==> src/rtl/btn_pkg.sv <==
// Shared types and constants for push-button / switch conditioning.
package btn_pkg;

  typedef enum logic [1:0] {
    IdleLo,
    WaitHi,
    IdleHi,
    WaitLo
  } btn_state_t;

  // 10 ms of stable input at 100 MHz.
  localparam int unsigned DEBOUNCE_CYCLES_DFLT = 1000000;

  // Short qualification window so simulations stay fast.
  localparam int unsigned DEBOUNCE_SIM = 4;

endpackage

==> src/rtl/sync_chain.sv <==
// Synchronous-reset flop shift register for bringing an asynchronous pin into the clk domain.
module sync_chain #(
  parameter int unsigned STAGES = 2
) (
  input  logic clk,
  input  logic rstn,
  input  logic d,
  output logic q
);

  if (STAGES < 2) begin : gen_bad_stages
    $error("sync_chain: STAGES must be at least 2");
  end

  logic [STAGES-1:0] ff_q;

  always_ff @(posedge clk) begin
    if (!rstn) begin
      ff_q <= '0;
    end else begin
      ff_q <= {ff_q[STAGES-2:0], d};
    end
  end

  assign q = ff_q[STAGES-1];

endmodule

==> src/rtl/btn_debounce_pulse.sv <==
// Button/switch front end: synchroniser, stable-count debounce FSM, level and edge pulses.
module btn_debounce_pulse
  import btn_pkg::*;
#(
  parameter int unsigned SYNC_STAGES     = 2,
  parameter int unsigned DEBOUNCE_CYCLES = DEBOUNCE_CYCLES_DFLT
) (
  input  logic clk,
  input  logic rstn,
  input  logic btn_in,
  output logic btn_level,
  output logic btn_rise,
  output logic btn_fall,
  output logic busy
);

  localparam int unsigned CNT_W = $clog2(DEBOUNCE_CYCLES);
  localparam logic [CNT_W-1:0] CNT_LAST = CNT_W'(DEBOUNCE_CYCLES - 1);
  localparam logic [CNT_W-1:0] CNT_ONE  = CNT_W'(1);

  if (SYNC_STAGES < 2 || SYNC_STAGES > 4) begin : gen_bad_sync
    $error("btn_debounce_pulse: SYNC_STAGES must be in 2..4");
  end
  if (DEBOUNCE_CYCLES < 2) begin : gen_bad_debounce
    $error("btn_debounce_pulse: DEBOUNCE_CYCLES must be at least 2");
  end

  logic s;

  sync_chain #(
    .STAGES(SYNC_STAGES)
  ) u_sync (
    .clk (clk),
    .rstn(rstn),
    .d   (btn_in),
    .q   (s)
  );

  btn_state_t       state_q;
  logic [CNT_W-1:0] cnt_q;
  logic             level_q;
  logic             rise_q;
  logic             fall_q;
  logic             busy_q;

  // cnt_q holds the number of consecutive candidate samples seen so far in a WAIT state.
  always_ff @(posedge clk) begin
    if (!rstn) begin
      state_q <= IdleLo;
      cnt_q   <= '0;
      level_q <= 1'b0;
      rise_q  <= 1'b0;
      fall_q  <= 1'b0;
      busy_q  <= 1'b0;
    end else begin
      rise_q <= 1'b0;
      fall_q <= 1'b0;
      unique case (state_q)
        IdleLo: begin
          if (s) begin
            state_q <= WaitHi;
            cnt_q   <= CNT_ONE;
            busy_q  <= 1'b1;
          end else begin
            cnt_q <= '0;
          end
        end
        WaitHi: begin
          if (!s) begin
            state_q <= IdleLo;
            cnt_q   <= '0;
            busy_q  <= 1'b0;
          end else if (cnt_q == CNT_LAST) begin
            state_q <= IdleHi;
            cnt_q   <= '0;
            busy_q  <= 1'b0;
            level_q <= 1'b1;
            rise_q  <= 1'b1;
          end else begin
            cnt_q <= cnt_q + CNT_ONE;
          end
        end
        IdleHi: begin
          if (!s) begin
            state_q <= WaitLo;
            cnt_q   <= CNT_ONE;
            busy_q  <= 1'b1;
          end else begin
            cnt_q <= '0;
          end
        end
        WaitLo: begin
          if (s) begin
            state_q <= IdleHi;
            cnt_q   <= '0;
            busy_q  <= 1'b0;
          end else if (cnt_q == CNT_LAST) begin
            state_q <= IdleLo;
            cnt_q   <= '0;
            busy_q  <= 1'b0;
            level_q <= 1'b0;
            fall_q  <= 1'b1;
          end else begin
            cnt_q <= cnt_q + CNT_ONE;
          end
        end
      endcase
    end
  end

  assign btn_level = level_q;
  assign btn_rise  = rise_q;
  assign btn_fall  = fall_q;
  assign busy      = busy_q;

endmodule

==> config.mk <==
export PLATFORM = asap7
export DESIGN_NAME = btn_debounce_pulse
export DESIGN_NICKNAME = d
export VERILOG_FILES = /design/src/rtl/btn_pkg.sv /design/src/rtl/sync_chain.sv /design/src/rtl/btn_debounce_pulse.sv
export SDC_FILE = /design/constraint.sdc
export NUM_CORES = 1
export LEC_CHECK = 0
export BUFFER_PORTS_ARGS = -buffer_cell BUFx2_ASAP7_75t_R
export CAP_MARGIN = 20
export CELL_PAD_IN_SITES_DETAIL_PLACEMENT = 1
export CELL_PAD_IN_SITES_GLOBAL_PLACEMENT = 1
export CORE_MARGIN = 0.5
export CORE_UTILIZATION = 40
export CORNER = BC
export CTS_BUF_LIST = BUFx2_ASAP7_75t_R
export CTS_CLUSTER_SIZE = 28
export DETAILED_ROUTE_END_ITERATION = 12
export PLACE_DENSITY = 0.68
export SETUP_SLACK_MARGIN = 40.0
export SKIP_LAST_GASP = 1
export SLEW_MARGIN = 20
export SYNTH_ARGS = -nofsm -noshare
export SYNTH_HDL_FRONTEND = slang
export SYNTH_SLANG_ARGS = --single-unit
==> constraint.sdc <==
# times in ps, capacitances in fF
create_clock -name clk -period 240 [get_ports clk]
set_clock_uncertainty 10 [all_clocks]
set_input_delay 36 -clock clk [delete_from_list [all_inputs] [get_ports clk]]
set_output_delay 36 -clock clk [all_outputs]
set_load 5 [all_outputs]
==> PnR_summary.wiki, run 1 <==
{| class="wikitable"
! Metric !! Value
|-
| Outcome || complete, no violations
|-
| Final Total Pwr || roughly 0.25 mW
|-
| Max-capacitance violation count || 0
|-
| Number of violations reported at the end of detailed-routing iteration 0 || 14
|-
| Initial standard-cell utilization of the core || slightly above 40%
|-
| Max-slew violations || 0
|-
| Setup repair after global routing missed its margin || true
|-
| Element type at the critical path end || flop
|-
| Clock latency of the later-clocked register in the worst-skew pair || 37 ps
|-
| Global-route usage over all layers || 6.25%
|-
| Launching element of the worst setup path || cnt_q[4]
|-
| Worst endpoint data arrival time || 242 ps
|-
| Endpoints failing setup || 0
|-
| DRC errors left || 0
|-
| Num ports || 7
|-
| # clock sinks || 28
|-
| Worst IR Drop VDD || 2.12 mV
|-
| Syn Std Cell Area || 17.7 µm²
|-
| Final setup TNS || 0 ps
|-
| Area of the placeable core || 42.7 µm²
|-
| Average cell area after synthesis || between 0.1 and 0.15 µm²
|-
| Sequential area share after synthesis || about 46%
|-
| Total via count in the routed design || ~1,100
|-
| Number of clock buffers inserted by TritonCTS || 3
|-
| Area enclosed by the die boundary || around 58 µm²
|-
| Final hold violation count || 0
|-
| Highest achievable clock rate || 4580 MHz
|-
| Area post-placement || 19.5 µm²
|-
| Total wirelength of the detailed-routed design || 260 µm
|-
| Sequence of cells on the critical path || OR5x2 -> OR5x1 -> OR3x2 -> XOR2x2 -> AND2x4
|-
| Data required time of the critical path || around 260 ps
|-
| Worst Setup Path Type || reg2reg
|-
| Number of iterations in the first detailed-routing pass || 2
|-
| Total leakage power || approximately 13 nW
|-
| Path category of the worst min-delay check || in2reg
|-
| Clock tree from TritonCTS || built
|-
| First-pass GRT wire length || around 470 µm
|-
| Std cell rows || 24
|-
| Number of global-route vias before repair || 1,153
|-
| FF+latch count, synth || 28
|-
| Adder-Cell Fraction of Synth Area || 0%
|-
| Fin crit share || about nine tenths
|-
| Main combinational cell family by area after synthesis || simple AND/OR/NAND/NOR gates
|-
| Distinct cell type count after synthesis || 25
|-
| CTS Root Cell || BUFx2
|-
| Post-layout minimum cycle time || 218 ps
|-
| Yosys warning count || 1
|-
| Cell count of the worst reg-to-reg path || 5
|-
| Post-Syn Nets || 127
|-
| Overall die width || approximately 7.6 µm
|-
| Max incr delay on CP || about 45 ps
|-
| Reg-to-reg endpoint || cnt_q[18]
|-
| Antenna-violating nets left || 0
|-
| Share of synthesized cell area in and, or, nand and nor gates || a little over a third
|-
| XOR/XNOR share of the synthesized area || 5.45%
|-
| Half-perimeter wire length after detailed placement || roughly 200 µm
|-
| Critical-path maximum fanout || 6
|-
| Worst relative slew slack || 88.6%
|-
| # H-tree levels || 1
|-
| Buffers from clock root to sink, at most || 2
|-
| Largest net degree at the start of global routing || 15
|-
| Standard cell with the maximum stage delay on the critical path || OR5x1
|-
| Final weighted congestion in routability-driven placement || 0.495
|-
| Final core occ || 48.1%
|-
| Final net count || 148
|-
| Share of cells above drive strength 1 || 35.7%
|-
| Power density cells || 12,300 nW/µm²
|-
| Vias per std cell || approximately 5.7
|-
| Height of the chip || 7.65 µm
|-
| Fraction of the mapped netlist area in compound gates || 7.59%
|-
| Final design area excluding fillers || roughly 20 µm²
|-
| Inserted Diodes || 0
|-
| Mean routed wirelength per cell || 1.36 µm
|-
| Clock input transition at the sequential cells of the worst setup and hold paths || 32 ps
|-
| Least-Margin Pin Slew || 36.5 ps
|-
| Buffers added on ports || 6
|-
| Post-synthesis instance total || 124
|-
| Most common cell after layout, fill and taps aside || DFFHQNx1
|-
| CP Capture Point || cnt_q[18]
|-
| Top library cells by usage in the layout, fill and taps aside || DFFHQNx1, AND3x1, INVx1, NAND2x1, BUFx3
|-
| Crit Reg-Reg Startpoint || cnt_q[4]
|-
| Area delta synth->final || 16.1%
|-
| Reg2reg setup slack || 22 ps
|-
| Setup crit start kind || flop
|-
| Overall overflow remaining after global route || 0
|}
-- metrics by stage --
| step | std cells | setup slack [ps] | hold WS (ps) |
|---|---|---|---|
| CTS | 190 | 21.0 | 5.64 |
| global route | 191 | 15.6 | 6.34 |
| finish | 191 | 21.5 | 6.46 |
| floorplan | 124 | 5.48 | 28.2 |
| global placement | 180 | 8.34 | 31.8 |
| detailed placement | 180 | 5.87 | 32.8 |
-- metal layers --
| metal | part of all wire (%) | routed length, µm | track usage, % | vias to the layer above |
|---|---|---|---|---|
| M4 | 3.1 | 8 | 1.15 | 9 |
| M1 | - | - | - | 465 |
| M3 | 51 | 133 | 12.7 | 29 |
| M6 | 0 | 0 | 0 | 0 |
| M2 | 43 | 112 | 13.8 | 591 |
| M5 | 2.7 | 7 | 2.57 | 0 |
| M7 | 0 | 0 | 0 | - |
-- synth_stat cells --
cell | count | area (µm²)
OA21x2 | 4 | 0.408
OR2x2 | 4 | 0.350
AND2x2 | 2 | 0.175
DFFHQNx1 | 28 | 8.16
OR3x1 | 11 | 0.962
AND3x2 | 2 | 0.204
BUFx2 | 2 | 0.146
NOR2x1 | 1 | 0.0875
OAI21x1 | 5 | 0.583
OA211x2 | 2 | 0.233
OR5x1 | 3 | 0.350
XOR2x2 | 5 | 0.802
AOI21x1 | 1 | 0.117
AND4x1 | 2 | 0.204
AND4x2 | 1 | 0.117
BUFx6f | 1 | 0.146
INVx1 | 11 | 0.481
OR5x2 | 1 | 0.131
AND2x4 | 5 | 0.729
AND3x1 | 14 | 1.22
XNOR2x2 | 1 | 0.160
OR4x1 | 5 | 0.510
NAND2x1 | 11 | 0.962
BUFx12f | 1 | 0.262
NAND3x1 | 1 | 0.160
-- cells by family after synthesis --
logic type | after synthesis
simple gates | 63
flops | 28
xor+xnor | 6
buf+inv | 15
compound gates | 12
-- power breakdown --
part | switching, mW | internal, mW
logic | 0.00359 | 0.00384
clock network | 0.0503 | 0.0173
registers | 0.000960 | 0.176
total | 0.0549 | 0.197
-- area by class of cell --
type | count | area (µm²)
fillers | 277 | 22.2
multi-input cells | 81 | 8.49
flip-flops and latches | 28 | 8.16
repair buffers | 20 | 1.76
well taps | 48 | 1.40
inverters | 11 | 0.481
clock buffers | 3 | 0.219
-- sequential cells by signal, summed over array words and instances, names as in the netlist --
signal and count:
cnt_q 20, state_q 2, u_sync.ff_q 2, btn_fall 1, btn_level 1, btn_rise 1
busy 1
-- worst min path at each step --
stage	start	endpoint	slack, ps	cells past startpoint
floorplan	btn_in	u_sync.ff_q[0]	28	1
global placement	u_sync.ff_q[0]	u_sync.ff_q[1]	32	2
detailed placement	u_sync.ff_q[0]	u_sync.ff_q[1]	33	2
CTS	rstn	state_q[0]	6	2
global route	rstn	state_q[0]	6	2
finish	rstn	state_q[0]	6	2
-- repair_timing --
action / CTS / global route
pin swaps: 5 / 1
hold buffers: 1 / 0
setup endpoints to repair: 21 / 21
gates cloned: 0 / 0
endpoints found under the hold margin: 1 / 0
setup buffers: 6 / 1
resized for setup: 1 / 0
-- worst max-delay path, delay by kind of cell (launching register included) --
family | cells | cell delay, ps
XOR/XNOR | 1 | 26
AND/OR/NAND/NOR | 4 | 134
flip-flops | 1 | 43
(Power assumes the default switching activity.)
==> inputs of run 2 (changes only) <==
CTS_CLUSTER_SIZE = 20   (was 28)
SYNTH_HIERARCHICAL = 1   (was not set)
SYNTH_MINIMUM_KEEP_SIZE = 0   (was not set)
==> PnR_summary.wiki, run 2 <==
{| class="wikitable"
! Metric !! Value
|-
| DRC errors left || 0
|-
| Setup crit start kind || flop
|-
| Total via count in the routed design || 1,171
|-
| Area share of the largest cell type after synthesis || 45.9%
|-
| Worst IR Drop VDD || 2.41 mV
|-
| Number of iterations in the first detailed-routing pass || 2
|-
| Std cell rows || 24
|-
| Number of global-route vias before repair || 1,211
|-
| Total leakage power || 14.7 nW
|-
| CTS Root Cell || BUFx2
|-
| Switching portion of total power || 22.0%
|-
| Total wirelength of the detailed-routed design || approximately 300 µm
|-
| Post-Syn Nets || 132
|-
| Top register by number of flip-flops || cnt_q
|-
| Path category of the worst min-delay check || in2reg
|-
| Largest registers || cnt_q x20, state_q x2, u_sync/ff_q x2
|-
| Net switching power of the design || 0.0557 mW
|-
| Setup repair after global routing missed its margin || true
|-
| Max-slew violations || 0
|-
| Sequence of cells on the critical path || OR5x1 -> OR5x1 -> OR5x1 -> XOR2x2 -> AND2x4
|-
| Global-route usage over all layers || under 10%
|-
| Mean routed wirelength per cell || 1.44 µm
|-
| Buffers added on ports || 6
|-
| First-pass GRT wire length || 516 µm
|-
| Height of the chip || 7.67 µm
|-
| Worst Hold Depth || 2
|-
| Number of violations reported at the end of detailed-routing iteration 0 || 24
|-
| Overall die width || ~7.7 µm
|-
| Post-layout minimum cycle time || 226 ps
|-
| Number of clock buffers inserted by TritonCTS || 3
|-
| Leading cell types by count after synthesis || DFFHQNx1, AND3x1, NAND2x1
|-
| # H-tree levels || 1
|-
| Antenna-violating nets left || 0
|-
| Worst Setup Path Type || reg2reg
|-
| Area of the placeable core || 42.7 µm²
|-
| Biggest area consumer among synthesized cells || DFFHQNx1
|-
| Half-perimeter wire length after detailed placement || about 210 µm
|-
| Worst Setup Slack, final || ~14 ps
|-
| Worst relative slew slack || about 87%
|-
| Critical-path maximum fanout || 5
|-
| Element type at the critical path end || flop
|-
| Placement Setup Slack || 9.74 ps
|-
| Cell count of the worst reg-to-reg path || 5
|-
| Post-synthesis instance total || 129
|-
| Top library cells by usage in the layout, fill and taps aside || DFFHQNx1, BUFx3, NAND2x1, AND3x1, INVx1
|-
| Proportion of register bits with asynchronous set or reset after synthesis || 0%
|-
| Portion of total power attributed to combinational logic || roughly 3.6%
|-
| Clock tree from TritonCTS || built
|-
| Data required time of the critical path || between 200 and 300 ps
|-
| Sequential area share after synthesis || 45.9%
|-
| Outcome || complete, no violations
|-
| Final core occ || 50.7%
|-
| Area enclosed by the die boundary || 58.8 µm²
|-
| Max incr delay on CP || roughly 44 ps
|-
| # clock sinks || 28
|-
| Max reg flops || 20
|-
| Power density cells || 11,700 nW/µm²
|-
| Count leader, synth || DFFHQNx1
|-
| Highest achievable clock rate || 4420 MHz
|-
| Most frequent CP cell || OR5x1
|-
| Most common cell after layout, fill and taps aside || DFFHQNx1
|-
| Average cell area after synthesis || approximately 0.14 µm²
|-
| Distinct cell type count after synthesis || 23
|-
| Yosys warning count || 33
|-
| Endpoints failing setup || 0
|-
| Buffers from clock root to sink, at most || 2
|-
| Ranking of synthesized cells by area || DFFHQNx1, AND3x1, NAND2x1, OR5x1, OR3x1
|-
| Syn Std Cell Area || around 18 µm²
|-
| Standard cell with the maximum stage delay on the critical path || OR5x1
|-
| Main synth FF type || DFFHQNx1
|-
| Part of the power in registers || 69.7%
|-
| Clock input transition at the sequential cells of the worst setup and hold paths || approximately 34 ps
|-
| Overall overflow remaining after global route || 0
|-
| Share of power burned in the clock network || a little over a quarter
|-
| FF+latch count, synth || 28
|-
| Final weighted congestion in routability-driven placement || between 0.4 and 0.5
|-
| Area delta synth->final || 21.5%
|-
| Max-capacitance violation count || 0
|-
| Hold Worst Slack || 6.66 ps
|-
| Int Pwr || 0.198 mW
|-
| Share of cells above drive strength 1 || 37.3%
|-
| Fin crit share || 94.3%
|-
| Final net count || approximately 160
|-
| Num ports || 7
|-
| Inserted Diodes || 0
|-
| Final hold violation count || 0
|-
| Largest net degree at the start of global routing || 15
|-
| Clock latency of the later-clocked register in the worst-skew pair || 38 ps
|-
| Vias per std cell || between 5 and 6
|-
| Least-Margin Pin Slew || 42.1 ps
|-
| Initial standard-cell utilization of the core || 41.7%
|-
| Worst endpoint data arrival time || 247 ps
|}
## run 2: cell types whose count changed in the layout (fill, tap and decap cells not counted), moves of 2 or more
cell,change
XOR2x2,-2
OR5x1,+4
OAI21x1,-2
BUFx3,+7
NAND2x1,+4
INVx1,+3
## run 2: metal layers
layer / wire (µm) / vias up / GRT usage [%]
M7: 0 / - / 0
M6: 0 / 0 / 0
M5: 6 / 0 / 2.12
M4: 8 / 12 / 1.37
M3: 154 / 27 / 14.5
M2: 126 / 628 / 15.2
M1: - / 504 / -
## run 2: final cells by class
type | instances | area (µm²)
Fill cell | 287 | 21.1
Timing Repair Buffer | 28 | 2.45
Clock buffer | 3 | 0.219
Inverter | 15 | 0.671
Tap cell | 48 | 1.40
Sequential cell | 28 | 8.16
Multi-Input combinational cell | 84 | 8.73
## run 2: cells by family (layout without fill, tap and decap cells)
| kind of cell | Yosys count | after routing | synth area share (%) |
|---|---|---|---|
| AND/OR/NAND/NOR | 69 | 69 | 37.4 |
| flip-flops | 28 | 28 | 45.9 |
| AO/OA/AOI/OAI | 10 | 10 | 6.31 |
| buffers and inverters | 17 | 46 | 6.06 |
| adder cells (fa/ha/maj) | 1 | 1 | 0.737 |
| XOR/XNOR | 4 | 4 | 3.60 |
## run 2: path summary, 6_finish.rpt
path              from  slack [ps]        end
max           cnt_q[0]          14  cnt_q[19]
min               rstn           7       busy
max reg2reg   cnt_q[0]          14  cnt_q[19]
min reg2reg  cnt_q[18]          34  cnt_q[18]
## run 2: what timing repair did
action,4_1_cts,5_1_grt
resized for setup,4,2
endpoints found under the setup margin,21,25
gates cloned,1,0
hold buffers,1,0
setup buffers,5,3
pin swaps,10,6
endpoints found under the hold margin,1,0
## run 2: through the flow
| step | total power [mW] | area, µm² | TNS, ps | instances |
|---|---|---|---|---|
| final | 0.254 | 21.6 | 0 | 206 |
| after global routing | 0.259 | 21.6 | 0 | 206 |
| after CTS | 0.254 | 21.3 | 0 | 203 |
| after detailed placement | 0.192 | 20.3 | 0 | 193 |
| after global placement | 0.192 | 20.3 | 0 | 193 |
| after floorplan | 0.189 | 17.8 | -0.616 | 129 |
## run 2: critical path, delay by kind of cell, from the launching register on
kind	cells	cell delay, ps
XOR/XNOR	1	27
flip-flops	1	42
AND/OR/NAND/NOR	4	138
## run 2: power groups by stage
stage          logic, mW  registers (mW)  clock network (mW)
5_1_grt          0.00959           0.177              0.0729
2_1_floorplan    0.00559           0.184                   0
6_report         0.00917           0.177              0.0679
3_5_place_dp     0.00830           0.184                   0
4_1_cts          0.00884           0.177              0.0686
3_3_place_gp     0.00828           0.184                   0
==> inputs of run 3 (changes only) <==
PLACE_DENSITY = 0.65   (was 0.68)
RECOVER_POWER = 50   (was not set)
clock period = 250 ps   (was 240 ps; I/O delays follow)
==> PnR_summary.wiki, run 3 (synthesis results as in run 2) <==
{| class="wikitable"
! Metric !! Value
|-
| Outcome || complete, no violations
|-
| Cell count of the worst reg-to-reg path || 5
|-
| Antenna-violating nets left || 0
|-
| Largest registers || cnt_q x20, state_q x2, u_sync/ff_q x2
|-
| Area of the placeable core || 42.7 µm²
|-
| Top register by number of flip-flops || cnt_q
|-
| Number of buffers and inverters on the critical path || 0
|-
| Endpoints failing setup || 0
|-
| Power density cells || 11,600 nW/µm²
|-
| Max-slew violations || 0
|-
| Overall die width || 7.67 µm
|-
| Element type at the critical path end || flop
|-
| DRC errors left || 0
|-
| Fin crit share || 89.1%
|-
| Dpl cells || 190
|-
| Standard cell with the maximum stage delay on the critical path || OR5x1
|-
| Vias per std cell || roughly 5.8
|-
| Number of violations reported at the end of detailed-routing iteration 0 || 9
|-
| Max-capacitance violation count || 0
|-
| # H-tree levels || 1
|-
| Height of the chip || 7.67 µm
|-
| Net switching power of the design || approximately 0.057 mW
|-
| Total wirelength of the detailed-routed design || 299 µm
|-
| Worst Setup Path Type || reg2reg
|-
| Critical-path maximum fanout || 5
|-
| Number of global-route vias before repair || 1,188
|-
| Non-filler instance count after layout || 208
|-
| Clock tree from TritonCTS || built
|-
| Area enclosed by the die boundary || just under 60 µm²
|-
| Final weighted congestion in routability-driven placement || 0.486
|-
| Final setup TNS || 0 ps
|-
| Clock latency of the later-clocked register in the worst-skew pair || 39 ps
|-
| Highest achievable clock rate || 4490 MHz
|-
| Half-perimeter wire length after detailed placement || 214 µm
|-
| Crit Reg-Reg Startpoint || cnt_q[3]
|-
| Initial standard-cell utilization of the core || 41.7%
|-
| Final hold violation count || 0
|-
| Most common cell after layout, fill and taps aside || DFFHQNx1
|-
| Largest net degree at the start of global routing || 16
|-
| Mean routed wirelength per cell || 1.44 µm
|-
| Max incr delay on CP || 44 ps
|-
| Number of clock buffers inserted by TritonCTS || 3
|-
| Overall overflow remaining after global route || 0
|-
| Portion of total power attributed to combinational logic || 3.4%
|-
| Most frequent CP cell || OR5x1
|-
| Setup crit start kind || flop
|-
| CP Capture Point || cnt_q[19]
|-
| Crit. path cell count || 5
|-
| Part of the power in registers || 68.3%
|-
| Area delta synth->final || 20.8%
|-
| Worst endpoint data arrival time || 244 ps
|-
| Buffers added on ports || 6
|-
| Sequence of cells on the critical path || OR5x1 -> OR5x1 -> OR5x1 -> XOR2x2 -> AND2x4
|-
| Launching element of the worst setup path || cnt_q[3]
|-
| Path category of the worst min-delay check || in2reg
|-
| Data required time of the critical path || 271 ps
|-
| Worst Setup Slack, final || 27.2 ps
|-
| Reg2reg setup slack || 27 ps
|-
| Share of cells above drive strength 1 || 36.9%
|-
| Clock input transition at the sequential cells of the worst setup and hold paths || 35 ps
|-
| Total leakage power || 14.6 nW
|-
| Global-route usage over all layers || between 6 and 7%
|-
| Placement Setup Slack || 13.8 ps
|-
| Std cell rows || 24
|-
| Number of iterations in the first detailed-routing pass || 2
|-
| Worst IR Drop VDD || 2.26 mV
|-
| Share of power burned in the clock network || 28.4%
|-
| First-pass GRT wire length || 511 µm
|-
| Setup repair after global routing missed its margin || true
|-
| Max reg flops || 20
|-
| # clock sinks || 28
|-
| Least-Margin Pin Slew || slightly above 40 ps
|-
| Worst relative slew slack || 87.1%
|-
| Reg-to-reg endpoint || cnt_q[19]
|-
| Post-layout minimum cycle time || 223 ps
|-
| CTS Root Cell || BUFx2
|-
| Buffers from clock root to sink, at most || 2
|-
| Top library cells by usage in the layout, fill and taps aside || DFFHQNx1, BUFx3, AND3x1, NAND2x1
|-
| Family with the most delay on the worst path || simple AND/OR/NAND/NOR gates
|-
| Switching portion of total power || a little under a quarter
|-
| Total via count in the routed design || 1,198
|-
| Final net count || 164
|-
| Num ports || 7
|-
| Inserted Diodes || 0
|-
| Int Pwr || 0.191 mW
|}
[run 3: worst min path at each step]
stage / from / endpoint / slack (ps) / cells after the start
3_5_place_dp: u_sync/ff_q[0] / u_sync/ff_q[1] / 33 / 2
2_1_floorplan: rstn / busy / 27 / 1
3_3_place_gp: u_sync/ff_q[0] / u_sync/ff_q[1] / 33 / 2
5_1_grt: rstn / busy / 6 / 2
6_report: rstn / busy / 7 / 2
4_1_cts: rstn / busy / 6 / 2
[run 3: final cells by class]
cell class | instances | area (µm²)
Sequential cell | 28 | 8.16
Inverter | 15 | 0.671
Tap cell | 48 | 1.40
Timing Repair Buffer | 29 | 2.43
Multi-Input combinational cell | 84 | 8.56
Clock buffer | 3 | 0.219
Fill cell | 294 | 21.2
Clock inverter | 1 | 0.0583
[run 3: stage by stage]
stage                     util (%)  instance area (µm²)  total power, mW  hold WS (ps)
after floorplan                  -                 17.8            0.182          27.0
after global placement        46.9                 20.0            0.184          33.4
after detailed placement      46.9                 20.0            0.184          33.3
after CTS                     50.0                 21.4            0.250          5.98
after global routing          50.4                 21.5            0.254          5.63
final                         50.4                 21.5            0.249          7.25
[run 3: per-layer routing]
layer  GRT usage, %  up-vias  wire, µm
M3             13.8       20       155
M1                -      507         -
M5             1.66        0         5
M6                0        0         0
M2             16.1      663       133
M4             1.58        8         6
M7                0        -         0
[run 3: timing repair]
action	CTS	global route
hold buffers	1	0
setup buffers	11	2
setup endpoints to repair	21	14
hold endpoints to repair	1	0
pin swaps	10	5
resized for setup	1	2
[run 3: power by group through the flow]
| stage | Sequential [mW] | Clock (mW) | Combinational [mW] |
|---|---|---|---|
| after floorplan | 0.176 | 0 | 0.00536 |
| after global placement | 0.176 | 0 | 0.00789 |
| after detailed placement | 0.176 | 0 | 0.00797 |
| after CTS | 0.170 | 0.0722 | 0.00837 |
| after global routing | 0.170 | 0.0757 | 0.00868 |
| final | 0.170 | 0.0706 | 0.00836 |
